File: src/rtl/instr_sequencer_pkg.sv
// Shared definitions for the instruction sequencer: FSM state encoding, opcodes
// and instruction-word field positions expressed as functions of the data width.
package instr_sequencer_pkg;

  typedef enum logic [2:0] {
    IDLE  = 3'd0,
    FETCH = 3'd1,
    ISSUE = 3'd2,
    EXEC  = 3'd3,
    HALT  = 3'd4
  } state_t;

  localparam logic [1:0] OP_LOAD = 2'b00;
  localparam logic [1:0] OP_MOVE = 2'b01;
  localparam logic [1:0] OP_ADD  = 2'b10;
  localparam logic [1:0] OP_SUB  = 2'b11;

  // Word layout: {halt, F[1:0], Rx[1:0], Ry[1:0], Data[n-1:0]}
  function automatic int instr_width(input int n);
    return n + 7;
  endfunction

  function automatic int halt_bit(input int n);
    return n + 6;
  endfunction

  function automatic int f_lsb(input int n);
    return n + 4;
  endfunction

  function automatic int rx_lsb(input int n);
    return n + 2;
  endfunction

  function automatic int ry_lsb(input int n);
    return n;
  endfunction

endpackage

File: src/rtl/instr_sequencer_ir_reg.sv
// Load-enable register with asynchronous active-low clear; used for both the
// instruction register and the program counter.
module ir_reg #(
  parameter int W = 11
) (
  input  logic         clock,
  input  logic         Resetn,
  input  logic         load,
  input  logic [W-1:0] d,
  output logic [W-1:0] q
);

  always_ff @(posedge clock or negedge Resetn) begin
    if (!Resetn) begin
      q <= '0;
    end else if (load) begin
      q <= d;
    end
  end

endmodule

File: src/rtl/instr_sequencer.sv
// Issue stage for the 4-bit bus processor: fetches words from a program ROM and
// hands one instruction to the processor every five clocks until a halt word.
module instr_sequencer
  import instr_sequencer_pkg::*;
#(
  parameter int AW = 4,
  parameter int N  = 4,
  parameter int IW = instr_width(N)
) (
  input  logic          clock,
  input  logic          Resetn,
  input  logic          start,
  output logic [AW-1:0] imem_addr,
  input  logic [IW-1:0] imem_rdata,
  input  logic [1:0]    proc_count,
  output logic          proc_clear,
  output logic          w,
  output logic [1:0]    F,
  output logic [1:0]    Rx,
  output logic [1:0]    Ry,
  output logic [N-1:0]  Data,
  output logic          busy,
  output logic          done,
  output logic [7:0]    retired
);

  localparam int HB     = halt_bit(N);
  localparam int F_LSB  = f_lsb(N);
  localparam int RX_LSB = rx_lsb(N);
  localparam int RY_LSB = ry_lsb(N);
  localparam logic [AW-1:0] PC_LAST = '1;

  state_t        state, state_n;
  logic [IW-1:0] ir;
  logic [AW-1:0] pc, pc_d;
  logic          ir_load, pc_load;
  logic          ir_halt;

  ir_reg #(.W(IW)) u_ir (
    .clock  (clock),
    .Resetn (Resetn),
    .load   (ir_load),
    .d      (imem_rdata),
    .q      (ir)
  );

  ir_reg #(.W(AW)) u_pc (
    .clock  (clock),
    .Resetn (Resetn),
    .load   (pc_load),
    .d      (pc_d),
    .q      (pc)
  );

  assign imem_addr = pc;
  assign ir_halt   = ir[HB];
  assign F         = ir[F_LSB+1:F_LSB];
  assign Rx        = ir[RX_LSB+1:RX_LSB];
  assign Ry        = ir[RY_LSB+1:RY_LSB];
  assign Data      = ir[N-1:0];

  always_ff @(posedge clock or negedge Resetn) begin
    if (!Resetn) begin
      state <= IDLE;
    end else begin
      state <= state_n;
    end
  end

  always_comb begin
    state_n = state;
    ir_load = 1'b0;
    pc_load = 1'b0;
    pc_d    = pc;
    case (state)
      IDLE, HALT: begin
        if (start) begin
          state_n = FETCH;
          pc_load = 1'b1;
          pc_d    = '0;
        end
      end
      FETCH: begin
        ir_load = 1'b1;
        state_n = ISSUE;
      end
      ISSUE: begin
        state_n = ir_halt ? HALT : EXEC;
      end
      EXEC: begin
        // The processor finishes every op by T3; the last ROM word ends the program.
        if (proc_count == 2'd3) begin
          if (pc == PC_LAST) begin
            state_n = HALT;
          end else begin
            state_n = FETCH;
            pc_load = 1'b1;
            pc_d    = pc + AW'(1);
          end
        end
      end
      default: state_n = IDLE;
    endcase
  end

  assign w          = (state == ISSUE) && !ir_halt;
  assign proc_clear = (state == IDLE) || (state == FETCH) || (state == HALT);

  always_ff @(posedge clock or negedge Resetn) begin
    if (!Resetn) begin
      busy    <= 1'b0;
      done    <= 1'b0;
      retired <= '0;
    end else begin
      busy <= (state_n == FETCH) || (state_n == ISSUE) || (state_n == EXEC);
      done <= (state_n == HALT);
      if (state == ISSUE && !ir_halt) begin
        retired <= retired + 8'd1;
      end
    end
  end

endmodule
File: config.mk
export PLATFORM = ihp-sg13g2
export DESIGN_NAME = instr_sequencer
export DESIGN_NICKNAME = d
export VERILOG_FILES = /design/src/rtl/instr_sequencer_pkg.sv /design/src/rtl/instr_sequencer_ir_reg.sv /design/src/rtl/instr_sequencer.sv
export SDC_FILE = /design/constraint.sdc
export NUM_CORES = 1
export LEC_CHECK = 0
export BUFFER_PORTS_ARGS = -buffer_cell sg13g2_buf_2
export CAP_MARGIN = 10
export CORE_UTILIZATION = 30
export DETAILED_ROUTE_END_ITERATION = 12
export PLACE_DENSITY = 0.62
export SETUP_SLACK_MARGIN = 0.5
export SKIP_CTS_REPAIR_TIMING = 1
export SYNTH_ARGS = -nofsm -noshare
export SYNTH_HDL_FRONTEND = slang
export SYNTH_HIERARCHICAL = 1
export SYNTH_SLANG_ARGS = --single-unit
File: constraint.sdc
create_clock -name clock -period 1.1 [get_ports clock]
set_input_delay 0.11 -clock clock [delete_from_list [all_inputs] [get_ports clock]]
set_output_delay 0.11 -clock clock [all_outputs]
set_load 0.05 [all_outputs]
==> impl_metrics.toml, run 1 <==
[status]
outcome = "finished, violations left"
violations = "setup timing"

[cells_and_area]
n_antenna_cell = 0
nFillCells = 392
syn2layout_area_growth_pct = 63.8
drive_gt1_frac = 0.490
layout.cells.non_filler = 200
final_nets = 215

[yosys]
synth-compound-area-share = 0.0493
synth_seq_cells = 27
synth_ff_type = "dfrbpq_1"
synth_mux_area_frac = 0.128
synth.largest_area_cell = "dfrbpq_1"
synthXorXnorAreaFrac = 0.0509
synth_top_area_frac = 0.580
avgSynthCellArea_um2 = 22.2
netlist_instances = 103
synth.most_common_cell = "dfrbpq_1"
ys_top_cells_by_area = "dfrbpq_1 58%, mux2_1 12%, xnor2_1 3.8%, buf_8 2.1%, buf_16 2.0%"
yosys.cell_types.count = 29
ys_seq_area_frac = 0.580
synth_area_um2 = 2280
synthTopCellsByCount = "27 x dfrbpq_1, 15 x mux2_1, 6 x nor2_1, 6 x xnor2_1"
synth_comb_area_leader = "simple AND/OR/NAND/NOR gates"
postSynthNetCount = 119
ys_warn_count = 5
synthSimpleGateAreaFrac = 0.145

[clock_network]
cts-root-buf = "buf_4"
cts.sinks = 27
clockBufferDepth = 2
cts_tree = "done"
cts.htree.levels = 2
clk_pin_slew_ns = 0.05
clock_latency_ns = 0.19
numCtsBuffers = 5

[global_routing]
gr-usage-metal4 = 0
metal3_usage = 0.0667
grt_max_degree = 9
antenna_found_initial = 0
grt_pass1_wl_um = 6690
grt_util_metal2 = 0.103
overflow = 0
grt_pass1_vias = 1005
track_usage = 0.0415
busiest_layer = "Metal2"

[timing]
period_share = 1.01
setup_violations = 1
fin_ws_ns = -0.00587
slew_viol_final = 0
hold_violations = 0
fmax_mhz = 904
rsz0062_at_grt = "yes"
min_period_ns = 1.11
hold_ws_ns = 0.105
finalClockSkew_ns = 0.00485
worst_slew_pin_slew_ns = 0.226
max_slew_margin = 0.910
drv_fanout = 0

[worst_setup_path]
path_max_fanout = 7
crit_path_end_kind = "flop"
startpoint_type = "flop"
cp.required_ns = 1.17
crit_type = "flop to flop"
worstPathArrival_ns = 1.18

[placed_design]
dp_slack_ns = 0.0379
place_inst = 155
io_buffers = 41
gp_congestion = 0.535
dp_hpwl_um = 3570

[pwr]
ir_worst_vdd_mv = 20.4
power.total_mw = 5.38
power_density_nw_per_um2 = 1440
p_leak_nw = 259

[detailed_routing]
wl_per_cell_um = 26.6
drt_iter0_markers = 139
drtAntennaViolNets = 0
vias = 1144
dr.pass1.iters = 5
routed_wl_um = 5330
drt-vias-per-instance = 5.72
drc = 0

[floorplanning]
tap_cells = 0
dieArea_um2 = 14900
initial_core_util = 0.316
die_w_um = 122
placementRows = 22
fp.coreArea_um2 = 7220
io_pins = 42
dieHeight_um = 122

[run]
maxCapViolCount = 0

[min_path]
hold_path.class = "input port to flop"
final timing paths:
path	slack [ns]	endpoint	depth (start not counted)	start
max in group asynchronous	0.65	retired[2]	2	Resetn
hold / removal	0.11	u_ir/q[10]	2	imem_rdata[10]
hold reg to reg	0.30	retired[3]	1	retired[3]
setup reg to reg	-0.006	u_pc/q[3]	5	state[1]
setup / recovery	-0.006	u_pc/q[3]	5	state[1]
min in group asynchronous	0.15	retired[0]	1	Resetn
registers in the layout, indices dropped and copies added (netlist names):
register and count:
busy 1, done 1, retired 8, state 2, u_ir/q 11, u_pc/q 4
cell usage in the layout (no fill, tap or decap), types with 2 or more instances in the layout:
cell type and n:
a21oi_1 2, a22oi_1 2, buf_1 39, buf_16 5
buf_2 21, buf_4 5, buf_8 29, dfrbpq_1 4
dfrbpq_2 23, inv_1 4, mux2_1 15, nand2_2 3
nand3_1 4, nand4_1 4, nor2_1 2, nor2_2 5
nor2b_1 2, nor3_1 2, o21ai_1 4, xnor2_1 6
xor2_1 2
cell families after synthesis:
kind of cell / after synthesis
multiplexers: 16
AND/OR/NAND/NOR: 35
buffers and inverters: 6
AO/OA/AOI/OAI: 11
flip-flops: 27
XOR/XNOR: 8
final cells by class:
class | instances | area, um2 | share of cell area
Timing Repair Buffer | 92 | 1370 | 0.366
Sequential cell | 27 | 1360 | 0.365
Multi-Input combinational cell | 70 | 896 | 0.240
Clock buffer | 7 | 87.1 | 0.0233
Inverter | 3 | 16.3 | 0.00437
Clock inverter | 1 | 5.44 | 0.00146
report_power, final:
part           total [mW]  internal, mW  switching (mW)
Combinational        2.80          1.56            1.24
Clock               0.395         0.191           0.204
Sequential           2.18          1.93           0.254
Total                5.38          3.68            1.70
worst max-delay path: stages, from the launching register on:
cell and delay, ns:
dfrbpq_2 0.22, nor2b_2 0.19, and2_1 0.13, a221oi_1 0.10
nor2_2 0.16, mux2_1 0.19
metal layers:
metal / wire (um) / up-vias
Metal1: - / 577
Metal2: 2900 / 525
Metal3: 2190 / 42
Metal4: 231 / 0
Metal5: 0 / -
stage by stage:
step / utilization / setup TNS [ns] / cell area, um2
after floorplan: - / 0 / 2320
after global placement: 0.374 / 0 / 2700
after detailed placement: 0.374 / 0 / 2700
after CTS: 0.387 / 0 / 2800
after global routing: 0.518 / -0.143 / 3740
final: 0.518 / -0.00587 / 3740
(Power assumes the default switching activity.)
==> inputs of run 2 (changes only) <==
- TNS_END_PERCENT: not set -> 1
==> run 2 against run 1 <==
Net effect: the run now ends clean; highest routed layer unchanged; sequential share of layout area increased by 5.0 points; largest power group unchanged; critical path type unchanged; register-to-register slack about the same; first-iteration DRC count fell by 45%; global-route usage decreased by 0.098 points.
==> impl_metrics.toml, run 2 (synthesis results as in run 1) <==
[status]
outcome = "finished clean"

[worst_setup_path]
crit_type = "flop to flop"
cp.required_ns = 1.18
startpoint_type = "flop"
path_max_fanout = 7
crit_path_end_kind = "flop"
worstPathArrival_ns = 1.17
rrSetupSlack_ns = 0.003

[clock_network]
clockBufferDepth = 2
cts-root-buf = "buf_4"
clk_pin_slew_ns = 0.05
cts_tree = "done"
clock_latency_ns = 0.19
numCtsBuffers = 5
cts.sinks = 27
cts.htree.levels = 2

[global_routing]
grt_max_degree = 9
overflow = 0
grt_pass1_wl_um = 6470
grt_pass1_vias = 1008
track_usage = 0.0405
antenna_found_initial = 0

[cells_and_area]
design_area_um2 = 3290
largest_register_ffs = 11
drive_gt1_frac = 0.509
reg_top3 = "u_ir/q (11), retired (8), u_pc/q (4)"
layout.cells.non_filler = 175
syn2layout_area_growth_pct = 44.4
n_antenna_cell = 0
fin_util = 0.456
layout_common_cells = "24 x dfrbpq_2, 24 x buf_8, 21 x buf_1, 21 x buf_2, 15 x mux2_1"
largest-register = "u_ir/q"
final_nets = 190

[detailed_routing]
drt-vias-per-instance = 5.48
wl_per_cell_um = 26.6
dr.pass1.iters = 4
routed_wl_um = 4660
drt_iter0_markers = 77
drc = 0
drtAntennaViolNets = 0
vias = 959

[floorplanning]
dieHeight_um = 122
die_w_um = 122
io_pins = 42
dieArea_um2 = 14900
fp.coreArea_um2 = 7220
placementRows = 22
initial_core_util = 0.316
tap_cells = 0

[pwr]
p_leak_nw = 273
power_frac_comb = 0.474
swShare = 0.319
switchingPower_mw = 1.58
power.total_mw = 4.95
pwr-share-seq = 0.446
clkPwrFrac = 0.080
ir_worst_vdd_mv = 7.59
intPower_mw = 3.37
power_density_nw_per_um2 = 1500

[timing]
worst_slew_pin_slew_ns = 0.223
period_share = 0.997
hold_violations = 0
finalClockSkew_ns = 0.00574
slew_viol_final = 0
min_period_ns = 1.10
setup_violations = 0
max_slew_margin = 0.911
rsz0062_at_grt = "yes"
fmax_mhz = 911
fin_tns_setup_ns = 0
drv_fanout = 0
fin_ws_ns = 0.00285
hold_ws_ns = 0.101

[placed_design]
dp_hpwl_um = 3490
io_buffers = 41
gp_congestion = 0.529
placed_area_um2 = 2670
dp_slack_ns = 0.00984
place_inst = 153

[min_path]
hold_path.class = "input port to flop"

[run]
maxCapViolCount = 0
-- run 2: layer usage --
layer   GRT usage  wire, um
Metal5          0         0
Metal2      0.100      2600
Metal3     0.0657      1990
Metal4          0        57
-- run 2: worst max-delay path, cell delays in order (launching register included) --
cell and delay [ns]:
dfrbpq_2 0.21, nor2b_2 0.18, and2_1 0.13, a221oi_1 0.10, nor2_2 0.16, mux2_1 0.19
-- run 2: final timing paths --
check | from | to | cells past startpoint
worst max register to register | state[1] | u_pc/q[2] | 5
worst max-delay path | state[1] | u_pc/q[2] | 5
worst min register to register | retired[7] | retired[7] | 1
min in group asynchronous | Resetn | state[1] | 1
worst min-delay path | imem_rdata[5] | u_ir/q[5] | 2
max in group asynchronous | Resetn | retired[2] | 2
-- run 2: layout make-up --
type                            count  area [um2]
Fill cell                         428        3930
Sequential cell                    27        1370
Multi-Input combinational cell     70         882
Clock inverter                      1        5.44
Inverter                            3        16.3
Clock buffer                        7        87.1
Timing Repair Buffer               67         938
-- run 2: power groups by stage --
stage | Combinational [mW] | Clock [mW] | Sequential, mW
6_report | 2.34 | 0.394 | 2.21
3_5_place_dp | 1.70 | 0 | 2.12
2_1_floorplan | 0.853 | 0 | 2.58
3_3_place_gp | 1.68 | 0 | 2.09
5_1_grt | 2.47 | 0.447 | 2.24
4_1_cts | 1.70 | 0.407 | 2.11
==> inputs of run 3 (changes only) <==
- BUFFER_PORTS_ARGS: -buffer_cell sg13g2_buf_2 -> not set
- DONT_BUFFER_PORTS: not set -> 1
- PLACE_DENSITY: 0.62 -> 0.56
==> run 3 against run 2 <==
Net effect: routed wire length decreased by 6.3%; first-iteration DRC count decreased by 56%; die area unchanged; clock skew decreased by 0.0035 ns; core utilization decreased by 6.6 points; via count decreased by 11%; global-route usage decreased by 0.15 points; cell count decreased by 24%; sequential power increased by 12%; non-clock buffer count decreased by 42; sequential cell count unchanged; largest cell class unchanged.
==> impl_metrics.toml, run 3 (synthesis results as in run 1) <==
[status]
outcome = "finished clean"

[cells_and_area]
final_nets = 148
fin_util = 0.390
layout.cells.non_filler = 133
final_common_cell = "dfrbpq_2"
nFillCells = 433
reg_top3 = "u_ir/q (11), retired (8), u_pc/q (4)"
drive_gt1_frac = 0.466
syn2layout_area_growth_pct = 23.4
largest_register_ffs = 11
layout_common_cells = "24 x dfrbpq_2, 15 x mux2_1, 15 x buf_8"
n_antenna_cell = 0
largest-register = "u_ir/q"

[timing]
setup_violations = 0
max_slew_margin = 0.890
slew_viol_final = 0
min_period_ns = 1.09
period_share = 0.995
finalClockSkew_ns = 0.00219
hold_violations = 0
fmax_mhz = 914
drv_fanout = 0
rsz0062_at_grt = "yes"
worst_slew_pin_slew_ns = 0.275

[clock_network]
clk_pin_slew_ns = 0.05
cts.htree.levels = 2
clockBufferDepth = 2
cts.sinks = 27
clock_latency_ns = 0.19
cts_tree = "done"
numCtsBuffers = 5
cts-root-buf = "buf_4"

[detailed_routing]
routed_wl_um = 4360
dr.pass1.iters = 4
drt-vias-per-instance = 6.43
metal3WireLength_um = 2020
metal4_wirelength_um = 41
drtAntennaViolNets = 0
drc = 0
wl_per_cell_um = 32.8
drt_iter0_markers = 34
vias = 855
wl_metal2_um = 2290

[placed_design]
gp_congestion = 0.524
io_buffers = 0
place_inst = 121
dp_hpwl_um = 3240

[floorplanning]
placementRows = 22
dieHeight_um = 122
tap_cells = 0
io_pins = 42
fp.coreArea_um2 = 7220
die_w_um = 122
initial_core_util = 0.316
dieArea_um2 = 14900

[worst_setup_path]
crit_path_end_kind = "flop"
cp.required_ns = 1.18
ff2ff_path_depth = 5
crit_type = "flop to flop"
rrSetupSlack_ns = 0.005
startpoint_type = "flop"
worstPathArrival_ns = 1.17
reg2reg_to = "u_pc/q[2]"
r2r-start = "state[0]"
path_max_fanout = 7

[global_routing]
grt_max_degree = 28
antenna_found_initial = 0
grt_pass1_wl_um = 6000
overflow = 0
grt_pass1_vias = 877
track_usage = 0.0390

[pwr]
power_density_nw_per_um2 = 1590
ir_worst_vdd_mv = 13.8
p_leak_nw = 301
power.total_mw = 4.47

[run]
maxCapViolCount = 0

[min_path]
hold_path.class = "input port to asynchronous set/reset pin"
[run 3: cell count changes in the layout (fill, tap and decap cells not counted), sizes merged]
cell | previous run | this run
dlygate4sd3 | 0 | 1
buf | 74 | 31
[run 3: final cells by class]
class | instances | area (um2) | area share
clock buffers | 7 | 87.1 | 0.0309
clock inverters | 1 | 5.44 | 0.00193
inverters | 3 | 16.3 | 0.00580
multi-input cells | 70 | 896 | 0.318
flip-flops and latches | 27 | 1370 | 0.485
repair buffers | 25 | 446 | 0.158
[run 3: worst max path at each step]
| stage | to | from | slack (ns) | cells past startpoint |
|---|---|---|---|---|
| 6_report | u_pc/q[2] | state[0] | 0.005 | 5 |
| 3_5_place_dp | u_pc/q[2] | u_pc/q[0] | 0.005 | 5 |
| 4_1_cts | u_pc/q[0] | u_pc/q[0] | -0.01 | 5 |
| 5_1_grt | u_pc/q[0] | u_pc/q[0] | -0.06 | 5 |
| 2_1_floorplan | u_pc/q[2] | u_pc/q[0] | 0.03 | 5 |
| 3_3_place_gp | u_pc/q[1] | u_pc/q[0] | 0.04 | 5 |
[run 3: worst max-delay path, cell delays in order (launching register included)]
cell	delay [ns]
dfrbpq_2	0.22
buf_8	0.09
a21o_1	0.11
a221oi_1	0.24
nor2_2	0.15
mux2_1	0.16
[run 3: where the power goes]
part	internal, mW	switching [mW]	total (mW)
logic	0.856	0.752	1.61
clock network	0.191	0.205	0.397
registers	1.94	0.530	2.47
[run 3: per-layer routing]
| metal | part of all wire | global-route usage |
|---|---|---|
| Metal3 | 0.46 | 0.0694 |
| Metal5 | 0.0032 | 0 |
| Metal4 | 0.0094 | 0 |
| Metal2 | 0.52 | 0.0883 |
[run 3: per-stage QoR]
stage / TNS (ns) / setup slack, ns / hold slack (ns) / area, um2
finish: 0 / 0.00535 / 0.0122 / 2820
global placement: 0 / 0.0355 / 0.218 / 2370
floorplan: 0 / 0.0320 / 0.207 / 2300
detailed placement: 0 / 0.00526 / 0.219 / 2370
global route: -0.199 / -0.0596 / 0.00168 / 2820
CTS: -0.0403 / -0.0128 / 0.0107 / 2460
